File: config.mk
export PLATFORM = ihp-sg13g2
export DESIGN_NAME = prefix_and_or_pipe
export DESIGN_NICKNAME = d
export VERILOG_FILES = /design/src/rtl/lau_pkg.sv /design/src/rtl/prefix_pipe_stage.sv /design/src/rtl/prefix_and_or_pipe.sv
export SDC_FILE = /design/constraint.sdc
export NUM_CORES = 1
export LEC_CHECK = 0
export ABC_CLOCK_PERIOD_IN_PS = 1400
export BUFFER_PORTS_ARGS = -buffer_cell sg13g2_buf_2
export CORE_AREA = 20 20 228 231
export DETAILED_ROUTE_END_ITERATION = 6
export DIE_AREA = 0 0 248 251
export PLACE_DENSITY_LB_ADDON = 0.05
export SYNTH_ARGS = -nofsm -noshare
export SYNTH_HDL_FRONTEND = slang
export SYNTH_SLANG_ARGS = --single-unit
File: constraint.sdc
create_clock -name clk_i -period 1.4 [get_ports clk_i]
set_input_delay 0.14 -clock clk_i [delete_from_list [all_inputs] [get_ports clk_i]]
set_output_delay 0.14 -clock clk_i [all_outputs]
set_load 0.01 [all_outputs]
File: src/rtl/lau_pkg.sv
// Shared arithmetic-library definitions: prefix topology selector and
// helpers that size pipelined prefix networks from lane width and topology.
package lau_pkg;

    typedef enum logic [1:0] {FAST, MEDIUM, SLOW} speed_e;

    function automatic int prefix_levels(input int w, input speed_e speed);
        int lg;
        lg = $clog2(w);
        case (speed)
            FAST:    return lg;
            MEDIUM:  return 2 * lg - 1;
            default: return 1;
        endcase
    endfunction

    function automatic int prefix_stages(input int w, input speed_e speed, input int levelsPerStage);
        int lvls;
        lvls = prefix_levels(w, speed);
        return (lvls + levelsPerStage - 1) / levelsPerStage;
    endfunction

endpackage

File: src/rtl/prefix_pipe_stage.sv
// One valid/ready register stage of the prefix pipeline, holding G, P and
// (with PREFIX_AND_OR_PIPE_CIN_EN) the per-lane carry-in of its operand.
module prefix_pipe_stage #(
    parameter int width = 32
`ifdef PREFIX_AND_OR_PIPE_CIN_EN
  , parameter int lanes = 1
`endif
) (
    input  logic             clk_i,
    input  logic             rst_ni,
    input  logic             flush_i,
    input  logic             inValid,
    output logic             inReady,
    input  logic [width-1:0] inG,
    input  logic [width-1:0] inP,
`ifdef PREFIX_AND_OR_PIPE_CIN_EN
    input  logic [lanes-1:0] inC,
`endif
    output logic             outValid,
    input  logic             outReady,
    output logic [width-1:0] outG,
    output logic [width-1:0] outP
`ifdef PREFIX_AND_OR_PIPE_CIN_EN
  , output logic [lanes-1:0] outC
`endif
);

    logic load;

    // Accept when empty or when the held entry leaves this cycle; a flush blocks loading.
    assign inReady = !flush_i && (!outValid || outReady);
    assign load    = inValid && inReady;

    always_ff @(posedge clk_i or negedge rst_ni) begin
        if (!rst_ni) begin
            outValid <= 1'b0;
            outG     <= '0;
            outP     <= '0;
`ifdef PREFIX_AND_OR_PIPE_CIN_EN
            outC     <= '0;
`endif
        end else begin
            if (flush_i)
                outValid <= 1'b0;
            else if (load)
                outValid <= 1'b1;
            else if (outReady)
                outValid <= 1'b0;
            if (load) begin
                outG <= inG;
                outP <= inP;
`ifdef PREFIX_AND_OR_PIPE_CIN_EN
                outC <= inC;
`endif
            end
        end
    end

endmodule

File: src/rtl/prefix_and_or_pipe.sv
// Pipelined, lane-segmented parallel-prefix AND-OR carry network.
// Define PREFIX_AND_OR_PIPE_CIN_EN to add the per-lane CI input.
module prefix_and_or_pipe
    import lau_pkg::*;
#(
    parameter int     width          = 32,
    parameter int     lanes          = 1,
    parameter speed_e speed          = FAST,
    parameter int     levelsPerStage = 1
) (
    input  logic             clk_i,
    input  logic             rst_ni,
    input  logic             flush_i,
    input  logic             valid_i,
    output logic             ready_o,
    input  logic [width-1:0] GI,
    input  logic [width-1:0] PI,
`ifdef PREFIX_AND_OR_PIPE_CIN_EN
    input  logic [lanes-1:0] CI,
`endif
    output logic             valid_o,
    input  logic             ready_i,
    output logic [width-1:0] GO,
    output logic [width-1:0] PO
);

    localparam int laneW     = width / lanes;
    localparam int logW      = $clog2(laneW);
    localparam int numLevels = prefix_levels(laneW, speed);
    localparam int numStages = prefix_stages(laneW, speed, levelsPerStage);
    localparam int lastStage = numStages - 1;

    // One prefix level over every lane. Sources are never updated within their
    // own level, so reading the updated word is safe and makes SLOW a ripple.
    function automatic logic [2*width-1:0] prefixLevel(input logic [width-1:0] g,
                                                       input logic [width-1:0] p,
                                                       input int lvl);
        logic [width-1:0] gn, pn;
        int src, d, b;
        gn = g;
        pn = p;
        for (int j = 0; j < lanes; j++) begin
            for (int i = 1; i < laneW; i++) begin
                src = -1;
                d   = 0;
                case (speed)
                    FAST: if (((i >> lvl) & 1) == 1) src = ((i >> lvl) << lvl) - 1;
                    MEDIUM: begin
                        if (lvl < logW) begin
                            d = 1 << lvl;
                            if ((i + 1) % (2 * d) == 0) src = i - d;
                        end else begin
                            d = 1 << (2 * logW - 2 - lvl);
                            if ((i + 1) % (2 * d) == d) src = i - d;
                        end
                    end
                    default: src = i - 1;
                endcase
                if (src >= 0) begin
                    b     = j * laneW + i;
                    gn[b] = gn[b] | (pn[b] & gn[j * laneW + src]);
                    pn[b] = pn[b] & pn[j * laneW + src];
                end
            end
        end
        return {gn, pn};
    endfunction

    logic [numStages-1:0]            stValid, stReady;
    logic [numStages-1:0][width-1:0] stG, stP;
`ifdef PREFIX_AND_OR_PIPE_CIN_EN
    logic [numStages-1:0][lanes-1:0] stC;
`endif

    for (genvar k = 0; k < numStages; k++) begin : gStage
        localparam int loLvl = k * levelsPerStage;
        localparam int hiLvl = ((k + 1) * levelsPerStage < numLevels) ? (k + 1) * levelsPerStage : numLevels;

        logic [width-1:0]   srcG, srcP, levG, levP;
        logic [2*width-1:0] gp;
        logic               srcValid, dstReady;
`ifdef PREFIX_AND_OR_PIPE_CIN_EN
        logic [lanes-1:0]   srcC;
`endif

        if (k == 0) begin : gFirst
            assign srcG     = GI;
            assign srcP     = PI;
            assign srcValid = valid_i;
`ifdef PREFIX_AND_OR_PIPE_CIN_EN
            assign srcC     = CI;
`endif
        end else begin : gMid
            assign srcG     = stG[k-1];
            assign srcP     = stP[k-1];
            assign srcValid = stValid[k-1];
`ifdef PREFIX_AND_OR_PIPE_CIN_EN
            assign srcC     = stC[k-1];
`endif
        end

        if (k == lastStage) begin : gLast
            assign dstReady = ready_i;
        end else begin : gNext
            assign dstReady = stReady[k+1];
        end

        // Prefix levels loLvl..hiLvl-1 sit in front of this stage's register.
        always_comb begin
            levG = srcG;
            levP = srcP;
            gp   = '0;
            for (int l = loLvl; l < hiLvl; l++) begin
                gp   = prefixLevel(levG, levP, l);
                levG = gp[2*width-1:width];
                levP = gp[width-1:0];
            end
        end

        prefix_pipe_stage #(
            .width(width)
`ifdef PREFIX_AND_OR_PIPE_CIN_EN
          , .lanes(lanes)
`endif
        ) uStage (
            .clk_i   (clk_i),
            .rst_ni  (rst_ni),
            .flush_i (flush_i),
            .inValid (srcValid),
            .inReady (stReady[k]),
            .inG     (levG),
            .inP     (levP),
`ifdef PREFIX_AND_OR_PIPE_CIN_EN
            .inC     (srcC),
`endif
            .outValid(stValid[k]),
            .outReady(dstReady),
            .outG    (stG[k]),
            .outP    (stP[k])
`ifdef PREFIX_AND_OR_PIPE_CIN_EN
          , .outC    (stC[k])
`endif
        );
    end

    assign ready_o = stReady[0];
    assign valid_o = stValid[lastStage];
    assign PO      = stP[lastStage];

`ifdef PREFIX_AND_OR_PIPE_CIN_EN
    // Fold each lane's carry-in into its group terms after the last register.
    always_comb begin
        GO = stG[lastStage];
        for (int j = 0; j < lanes; j++)
            for (int i = 0; i < laneW; i++)
                GO[j*laneW+i] = stG[lastStage][j*laneW+i] | (stP[lastStage][j*laneW+i] & stC[lastStage][j]);
    end
`else
    assign GO = stG[lastStage];
`endif

endmodule

==> impl_metrics.tcl, run 1 <==
set metrics [dict create \
    status "finished clean" \
    grt-ovfl-total 0 \
    synth-main-ff-cell "dfrbpq_1" \
    synth_common_cells "325 x dfrbpq_1, 275 x mux2_1, 83 x and2_1" \
    yosysUniqueCellTypes 19 \
    crit_path_max_fanout 8 \
    root_buffer "buf_8" \
    total_leakage_power_uw 1.14 \
    power.density_mw_per_mm2 895 \
    slew_headroom_pct 88.4 \
    cp.arrival_ns 1.50 \
    cts_buffer_depth 3 \
    endpoint_kind "register" \
    die_w_um 248 \
    portBuffers 134 \
    dr.pass1.iters 4 \
    drv_fanout 0 \
    rows 55 \
    routed_wl_mm 34.3 \
    yosysWarnings 1 \
    fillers 1866 \
    setup_viol 0 \
    synth-simple-area-share_pct 3.59 \
    groute.usage.overall_pct 7.39 \
    tightestPinTransition_ns 0.290 \
    synth.top_cell.area_share_pct 64.6 \
    via_per_inst 6.01 \
    cts_tree "done" \
    h-tree-depth 3 \
    fmax_mhz 766 \
    initial_core_util_pct 57.0 \
    fin_worst_skew_ns 0.0120 \
    areaGrowthSynthToFinish_pct 17.2 \
    synth-xor-area-share_pct 0 \
    synth_top_area_cell "dfrbpq_1" \
    initialDrtViolationCount 202 \
    tapCellCount 0 \
    cap_violations 0 \
    via_count 7010 \
    die_h_um 251 \
    nNetsFinal 1229 \
    cp.required_ns 1.60 \
    syn_inst 881 \
    grt_max_degree 9 \
    ios 135 \
    cts_made_buffers 50 \
    synth_compound_area_share_pct 4.38 \
    core_region_area_mm2 0.0432 \
    syn-num-nets 950 \
    rsz0062_at_grt "no" \
    fin_tns_setup_ns 0 \
    worst_setup_path_start_kind "register" \
    netlist_area_mm2 0.0246 \
    irDropWorstVdd_uv 8100 \
    synth_comb_area_leader "multiplexers" \
    whs_ns 0.0366 \
    slew_viol_final 0 \
    drc 0 \
    dieArea_mm2 0.0622 \
    power_uw 25800 \
    grt_pass1_vias 8081 \
    yosysMostFrequentCell "dfrbpq_1" \
    synth-seq-cells 325 \
    post_drt_wl_per_cell_um 29.4 \
    drive_gt1_share_pct 25.3 \
    critical_path_class "register to register" \
    ant_nets 0 \
    place.gp.congestion 0.542 \
    antenna_found_initial 0 \
    dpl.hpwl_mm 26.3 \
    clk_pin_slew_ns 0.03 \
    grt_pass1_wl_mm 53.9 \
    cts_sinks 325 \
    syn_avg_cell_area_um2 28.0 \
    synthMuxAreaShare_pct 23.9 \
    clk_latency_ns 0.32 \
    antenna_cells 0 \
    hold_viol_final 0 \
    synth.area.top_cells "dfrbpq_1 65%, mux2_1 20%, a21o_1 4.1%, mux2_2 3.6%, and2_1 3.1%" \
    post-route-period-util_pct 93.3 \
    period_needed_ns 1.31 \
    ys_seq_area_share_pct 64.6 \
    hold_class "primary input to register" \
]
## layout make-up
class                           count  area, um2  area share (%)
Inverter                            5       27.2          0.0942
Clock buffer                       58       2410            8.35
Sequential cell                   325      15900            55.1
Multi-Input combinational cell    505       7850            27.2
Timing Repair Buffer              273       2670            9.26
## power breakdown
group,internal (uW),switching [uW]
Clock,5470,2590
Combinational,1410,651
Sequential,15000,730
Total,21900,3970
## worst max-delay path, stage by stage, from the launching register on
cell      delay [ns]
dfrbpq_1        0.20
nand3b_1        0.14
buf_4           0.12
o21ai_1         0.14
buf_2           0.20
buf_2           0.18
mux2_2          0.21
## logic make-up after synthesis
group,after synthesis
muxes,320
AOI/OAI and AO/OA,87
buffers and inverters,51
and+or+nand+nor,98
DFF,325
## state kept, by name, summed over array words and instances (netlist names)
| register | flops |
|---|---|
| gStage.uStage.outG | 160 |
| gStage.uStage.outP | 160 |
| gStage.uStage.outValid | 5 |
## repair_timing
action | in CTS | in global routing
hold buffers | 3 | 5
endpoints found under the setup margin | 0 | 29
resized for setup | 0 | 1
endpoints found under the hold margin | 4 | 5
setup buffers | 0 | 1
## metal layers
metal	vias to the layer above	share of wire (%)	track usage, %	wire [um]
Metal1	3949	-	-	-
Metal2	3025	47	16.1	16300
Metal3	36	51	13.7	17500
Metal4	0	1.4	0	490
Metal5	-	0	0	0
## path summary, 6_finish.rpt
path	startpoint	cells after the start	end	slack, ns
max	gStage[4].uStage.outValid	6	gStage[0].uStage.outP[24]	0.09
min	GI[30]	2	gStage[0].uStage.outG[30]	0.04
max reg2reg	gStage[4].uStage.outValid	6	gStage[0].uStage.outP[24]	0.09
min reg2reg	gStage[1].uStage.outValid	2	gStage[2].uStage.outValid	0.30
max in group asynchronous	rst_ni	4	gStage[0].uStage.outG[1]	0.76
min in group asynchronous	rst_ni	2	gStage[3].uStage.outP[17]	0.20
## stage by stage
| stage | setup slack [ns] | cell area, um2 | cells | util (%) |
|---|---|---|---|---|
| floorplan | 0.370 | 24600 | 881 | - |
| global placement | 0.126 | 26300 | 1099 | 60.9 |
| detailed placement | 0.0518 | 26300 | 1099 | 60.9 |
| CTS | 0.0615 | 28800 | 1160 | 66.6 |
| global route | 0.0120 | 28900 | 1166 | 66.9 |
| finish | 0.0940 | 28900 | 1166 | 66.9 |
## layout by cell type (no fill, tap or decap), types with 3 or more instances in the layout
master and instances:
a21oi_1 3, mux2_1 275, mux2_2 45, buf_1 73, dfrbpq_1 325, buf_2 167, buf_16 48, inv_1 5
nor2b_1 3, o21ai_1 4, buf_4 10, and2_1 83, dlygate4sd3_1 8, a21o_1 80, nor2_1 5, buf_8 25
No activity file was read; power rests on OpenSTA's default activity.
==> run 2: changes to the inputs <==
- ABC_AREA: unset -> 1
- GPL_TIMING_DRIVEN: unset -> 0
==> run 2 against run 1 <==
  * The flow now finishes with violations (setup timing)
  * Synthesized cell count grew 51%
  * Routed wire length grew 46%
  * Combinational power grew 5%
==> impl_metrics.tcl, run 2 <==
set metrics [dict create \
    ant_nets 0 \
    die_w_um 248 \
    syn_inst 1332 \
    cp.arrival_ns 1.27 \
    synth-xor-area-share_pct 0 \
    synth_common_cells "348 x nand2_1, 325 x dfrbpq_1, 192 x o21ai_1" \
    core_region_area_mm2 0.0432 \
    hold_class "primary input to register" \
    tightestPinTransition_ns 0.244 \
    synth_compound_area_share_pct 11.6 \
    drive_gt1_share_pct 17.9 \
    synth-main-ff-cell "dfrbpq_1" \
    power.density_mw_per_mm2 853 \
    irDropWorstVdd_uv 17100 \
    cp.required_ns 1.26 \
    reg2reg_slack_ns 0.08 \
    switching_power_uw 4450 \
    grt_pass1_vias 10800 \
    power.share.clock_pct 31.8 \
    synth-simple-area-share_pct 14.7 \
    fillers 1959 \
    cts_tree "done" \
    yosysMostFrequentCell "nand2_1" \
    period_needed_ns 1.41 \
    dr.pass1.iters 4 \
    dpl.hpwl_mm 39.9 \
    reg_top3 "gStage.uStage.outG: 160 flops, gStage.uStage.outP: 160 flops, gStage.uStage.outValid: 5 flops" \
    via_per_inst 6.12 \
    total_leakage_power_uw 1.05 \
    fmax_mhz 708 \
    root_buffer "buf_8" \
    initial_core_util_pct 57.1 \
    r2r_cells 10 \
    via_count 10300 \
    p_sw_share_pct 17.4 \
    netlist_area_mm2 0.0247 \
    h-tree-depth 3 \
    setup_viol 1 \
    syn_avg_cell_area_um2 18.5 \
    endpoint_kind "output port" \
    rsz0062_at_grt "yes" \
    cap_violations 0 \
    violations "setup timing" \
    crit_start "flush_i" \
    cts_made_buffers 50 \
    cts_sinks 325 \
    synth-seq-cells 325 \
    dieArea_mm2 0.0622 \
    whs_ns 0.0212 \
    grt-ovfl-total 0 \
    post-route-period-util_pct 101 \
    intPower_uw 21100 \
    worst_slack_ns -0.0131 \
    yosysWarnings 1 \
    drc 0 \
    fin_tns_setup_ns -0.0131 \
    rows 55 \
    synth.area.top_cells "dfrbpq_1 65%, nand2_1 10%, o21ai_1 7.1%, a21oi_1 3.7%, nand4_1 2.8%" \
    routed_wl_mm 50.2 \
    post_drt_wl_per_cell_um 29.9 \
    ys_seq_area_share_pct 64.5 \
    initialDrtViolationCount 446 \
    critical_path_class "primary input to output port" \
    antenna_found_initial 0 \
    portBuffers 132 \
    antenna_cells 0 \
    synth_comb_area_leader "simple AND/OR/NAND/NOR gates" \
    nNetsFinal 1744 \
    dp_slack_ns -0.367 \
    fin_worst_skew_ns 0.00631 \
    slew_headroom_pct 90.3 \
    drv_fanout 0 \
    crit_path_max_fanout 8 \
    worst_setup_path_start_kind "primary input" \
    tapCellCount 0 \
    grt_pass1_wl_mm 75.7 \
    groute.usage.overall_pct 10.6 \
    areaGrowthSynthToFinish_pct 21.4 \
    clk_latency_ns 0.32 \
    yosysUniqueCellTypes 20 \
    grt_max_degree 9 \
    ios 135 \
    power_frac_comb_pct 8.4 \
    die_h_um 251 \
    final_cell_mix "336 x nand2_1, 323 x dfrbpq_1, 192 x o21ai_1" \
    place.gp.congestion 0.543 \
    status "finished with violations" \
    synth_top_area_cell "dfrbpq_1" \
    seqPwrFrac_pct 59.7 \
    hold_viol_final 0 \
    r2r-start "gStage[4].uStage.outValid" \
    r2r-end "gStage[0].uStage.outP[10]" \
    cp-endpoint "ready_o" \
    cts_buffer_depth 3 \
    dp.cells 1599 \
    slew_viol_final 0 \
    syn-num-nets 1401 \
    clk_pin_slew_ns 0.03 \
    synthMuxAreaShare_pct 2.28 \
    synth.top_cell.area_share_pct 64.5 \
    final_common_cell "nand2_1" \
    finalNonFillerCells 1681 \
]
==> run 2: cell types whose count changed in the layout (fill, tap and decap cells not counted), sizes merged, moves of 31 or more <==
cell	delta
o21ai	+188
buf	+98
nand2	+349
nor2	+31
mux2	-289
a21oi	+98
inv	+109
a21o	-63
nand4	+64
and2	-82
==> run 2: stage by stage <==
stage | instance area [um2] | util, % | total power (uW)
2_1_floorplan | 24700 | - | 16400
3_3_place_gp | 25900 | 59.9 | 17400
3_5_place_dp | 26900 | 62.1 | 17500
4_1_cts | 29800 | 69.0 | 25600
5_1_grt | 30000 | 69.3 | 26300
6_report | 30000 | 69.3 | 25600
==> run 2: area by class of cell <==
type                       count  area, um2  area share (%)
buffer                        88       1090            3.65
sequential                   325      15900            53.1
inverter                     114        631            2.11
multi-input combinational    805       7120            23.7
clock buffer                  58       2410            8.05
timing repair buffer         291       2790            9.30
==> run 2: power by group through the flow <==
stage,clock network (uW),registers [uW],logic [uW]
3_5_place_dp,0,15400,2090
2_1_floorplan,0,15200,1150
3_3_place_gp,0,15500,1940
6_report,8140,15300,2160
4_1_cts,8190,15300,2150
5_1_grt,8510,15400,2430
==> run 2: critical path, stage by stage <==
cell	delay [ns]
buf_4	0.06
buf_1	0.15
inv_1	0.13
buf_2	0.12
buf_1	0.15
buf_1	0.15
buf_2	0.17
and2_1	0.12
buf_2	0.08
==> run 2: cell families (layout without fill, tap and decap cells) <==
| family | Yosys count | after routing |
|---|---|---|
| and+or+nand+nor | 464 | 464 |
| muxes | 31 | 31 |
| AOI/OAI and AO/OA | 310 | 310 |
| buffers and inverters | 202 | 551 |
| DFF | 325 | 325 |
==> run 2: worst min path at each step <==
stage               cells past startpoint  slack [ns]                         to                       from
floorplan                               0        0.24   gStage[0].uStage.outG[0]                     rst_ni
global placement                        2        0.28   gStage[0].uStage.outG[4]   gStage[0].uStage.outG[4]
detailed placement                      2        0.28  gStage[4].uStage.outG[23]  gStage[4].uStage.outG[23]
CTS                                     3       0.002  gStage[0].uStage.outG[30]                     GI[30]
global route                            3       0.002  gStage[0].uStage.outP[12]                     PI[12]
finish                                  3        0.02  gStage[0].uStage.outG[22]                     GI[22]
==> run 2: metal layers <==
| layer | track usage (%) | wire length [um] | vias up | share of wire, % |
|---|---|---|---|---|
| Metal5 | 0 | 1 | - | 0.0020 |
| Metal4 | 0.683 | 2060 | 4 | 4.1 |
| Metal3 | 16.7 | 22800 | 183 | 45 |
| Metal2 | 26.2 | 25400 | 4753 | 51 |
| Metal1 | - | - | 5350 | - |
==> run 2: repair_timing <==
item / in CTS / in global routing
hold buffers: 16 / 0
hold endpoints to repair: 16 / 0
pin swaps: 2 / 2
setup endpoints to repair: 152 / 223
resized for setup: 51 / 44
setup buffers: 9 / 5
==> run 3: changes to the inputs <==
- CORE_AREA: 20 20 228 231 -> 20 20 226 229
- CTS_BUF_LIST: unset -> sg13g2_buf_8
- DIE_AREA: 0 0 248 251 -> 0 0 246 249
==> run 3 against run 2 <==
  * The run now ends clean
  * Via count shrank 0.32%
  * Flip-flop and latch count is the same
  * Clock power shrank 35%
  * Register-to-register slack lost 0.02 ns
  * Final cell count shrank 0.36%
  * Utilization shrank 0.57 points
  * First-iteration DRC count grew 12%
  * Hold slack gained 0.017 ns
  * Die area shrank 1.6%
  * Maximum frequency grew 2.7%
  * Worst setup slack gained 0.037 ns
  * Critical path type unchanged
  * Largest power group unchanged
==> impl_metrics.tcl, run 3 (same netlist as run 2, synthesis figures left out) <==
set metrics [dict create \
    status "finished clean" \
    post_drt_wl_per_cell_um 29.8 \
    endpoint_kind "output port" \
    initial_core_util_pct 58.8 \
    antenna_found_initial 0 \
    ios 135 \
    grt_use_metal3_pct 17.2 \
    rows 54 \
    place.gp.congestion 0.552 \
    cts_made_buffers 50 \
    cts_buffer_depth 3 \
    grt_pass1_wl_mm 75.3 \
    slew_viol_final 0 \
    drv_fanout 0 \
    worst_setup_path_start_kind "primary input" \
    critical_path_class "primary input to output port" \
    fmax_mhz 726 \
    die_h_um 249 \
    grt-ovfl-total 0 \
    ant_nets 0 \
    cts_sinks 325 \
    cp.arrival_ns 1.24 \
    tapCellCount 0 \
    grtUsagemetal2_pct 25.6 \
    groute.usage.overall_pct 10.7 \
    multi_input_area_mm2 0.00710 \
    dpl.hpwl_mm 40.2 \
    via_per_inst 6.12 \
    nNetsFinal 1738 \
    reg_top3 "gStage.uStage.outG: 160 flops, gStage.uStage.outP: 160 flops, gStage.uStage.outValid: 5 flops" \
    clk_latency_ns 0.29 \
    fillers 1945 \
    drive_gt1_share_pct 17.8 \
    final_util_pct 68.8 \
    post-route-period-util_pct 98.3 \
    cap_violations 0 \
    grt_max_degree 11 \
    routed_wl_mm 49.9 \
    period_needed_ns 1.38 \
    final_common_cell "nand2_1" \
    antenna_cells 0 \
    die_w_um 246 \
    areaGrowthSynthToFinish_pct 16.9 \
    grt_busiest_layer "Metal2" \
    rsz0062_at_grt "yes" \
    hold_class "primary input to register" \
    metal4_usage_pct 0.856 \
    slew_headroom_pct 89.7 \
    hold_viol_final 0 \
    worst_slack_ns 0.0235 \
    dp.cells 1601 \
    h-tree-depth 3 \
    core_region_area_mm2 0.0419 \
    portBuffers 132 \
    clk_pin_slew_ns 0.03 \
    grt_pass1_vias 10800 \
    dp_slack_ns -0.334 \
    initialDrtViolationCount 499 \
    drc 0 \
    root_buffer "buf_8" \
    cts_tree "done" \
    total_leakage_power_uw 1.01 \
    cp.required_ns 1.26 \
    finalNonFillerCells 1675 \
    register_area_mm2 0.0159 \
    tightestPinTransition_ns 0.258 \
    via_count 10300 \
    setup_viol 0 \
    fin_worst_skew_ns 0.00595 \
    irDropWorstVdd_uv 17100 \
    final_cell_mix "341 x nand2_1, 324 x dfrbpq_1, 192 x o21ai_1" \
    dieArea_mm2 0.0613 \
    power.density_mw_per_mm2 787 \
    crit_path_max_fanout 8 \
    dr.pass1.iters 4 \
]
==> run 3: changes by cell type in the layout (fill, tap and decap cells not counted), sizes merged <==
cell,delta
buf,+9
dlygate4sd3,-15
==> run 3: metrics by stage <==
step                      hold slack (ns)  TNS, ns  cell area [um2]  power [uW]
after floorplan                     0.237        0            24700       16400
after global placement              0.277  -872.44            25900       17400
after detailed placement            0.278   -39.96            26900       17500
after CTS                          0.0132  -0.0945            28500       22700
after global routing              0.00419   -0.278            28800       23400
final                              0.0378        0            28800       22700
==> run 3: area by class of cell <==
class | instances | share of cell area, %
inverter | 114 | 2.20
timing repair buffer | 285 | 9.22
buffer | 88 | 4.02
clock buffer | 58 | 4.74
multi-input combinational | 805 | 24.6
sequential | 325 | 55.2
==> run 3: path summary, 6_finish.rpt <==
kind                                            from                        end  slack, ns  cells past startpoint
min in group asynchronous                     rst_ni  gStage[3].uStage.outP[13]       0.43                      3
max in group asynchronous                     rst_ni  gStage[0].uStage.outG[27]       0.29                      6
min                                           GI[18]  gStage[0].uStage.outG[18]       0.04                      3
max reg2reg                gStage[4].uStage.outValid   gStage[0].uStage.outP[0]       0.06                     10
min reg2reg                gStage[4].uStage.outP[27]  gStage[4].uStage.outP[27]       0.29                      2
max                                          flush_i                    ready_o       0.02                      9
==> run 3: repair_timing <==
item                                    in CTS  in global routing
endpoints found under the hold margin        1                  0
hold buffers                                 1                  0
setup buffers                               12                  4
pin swaps                                    2                  3
endpoints found under the setup margin     156                209
gates resized for setup                     51                 59
==> run 3: critical path, stage by stage <==
cell    delay, ns
buf_4        0.06
buf_1        0.15
inv_1        0.14
buf_2        0.12
buf_1        0.15
buf_2        0.15
buf_4        0.14
and2_1       0.10
buf_2        0.08
==> run 3: per-layer routing <==
layer	part of all wire (%)	routed length, um	up-vias
Metal1	-	-	5357
Metal2	50	25200	4700
Metal3	46	22800	192
Metal4	3.8	1920	8
Metal5	0.020	10	-
==> run 3: where the power goes <==
| part | total [uW] | switching (uW) | internal (uW) |
|---|---|---|---|
| Sequential | 15200 | 578 | 14700 |
| Combinational | 2150 | 1210 | 941 |
| Clock | 5300 | 2250 | 3040 |
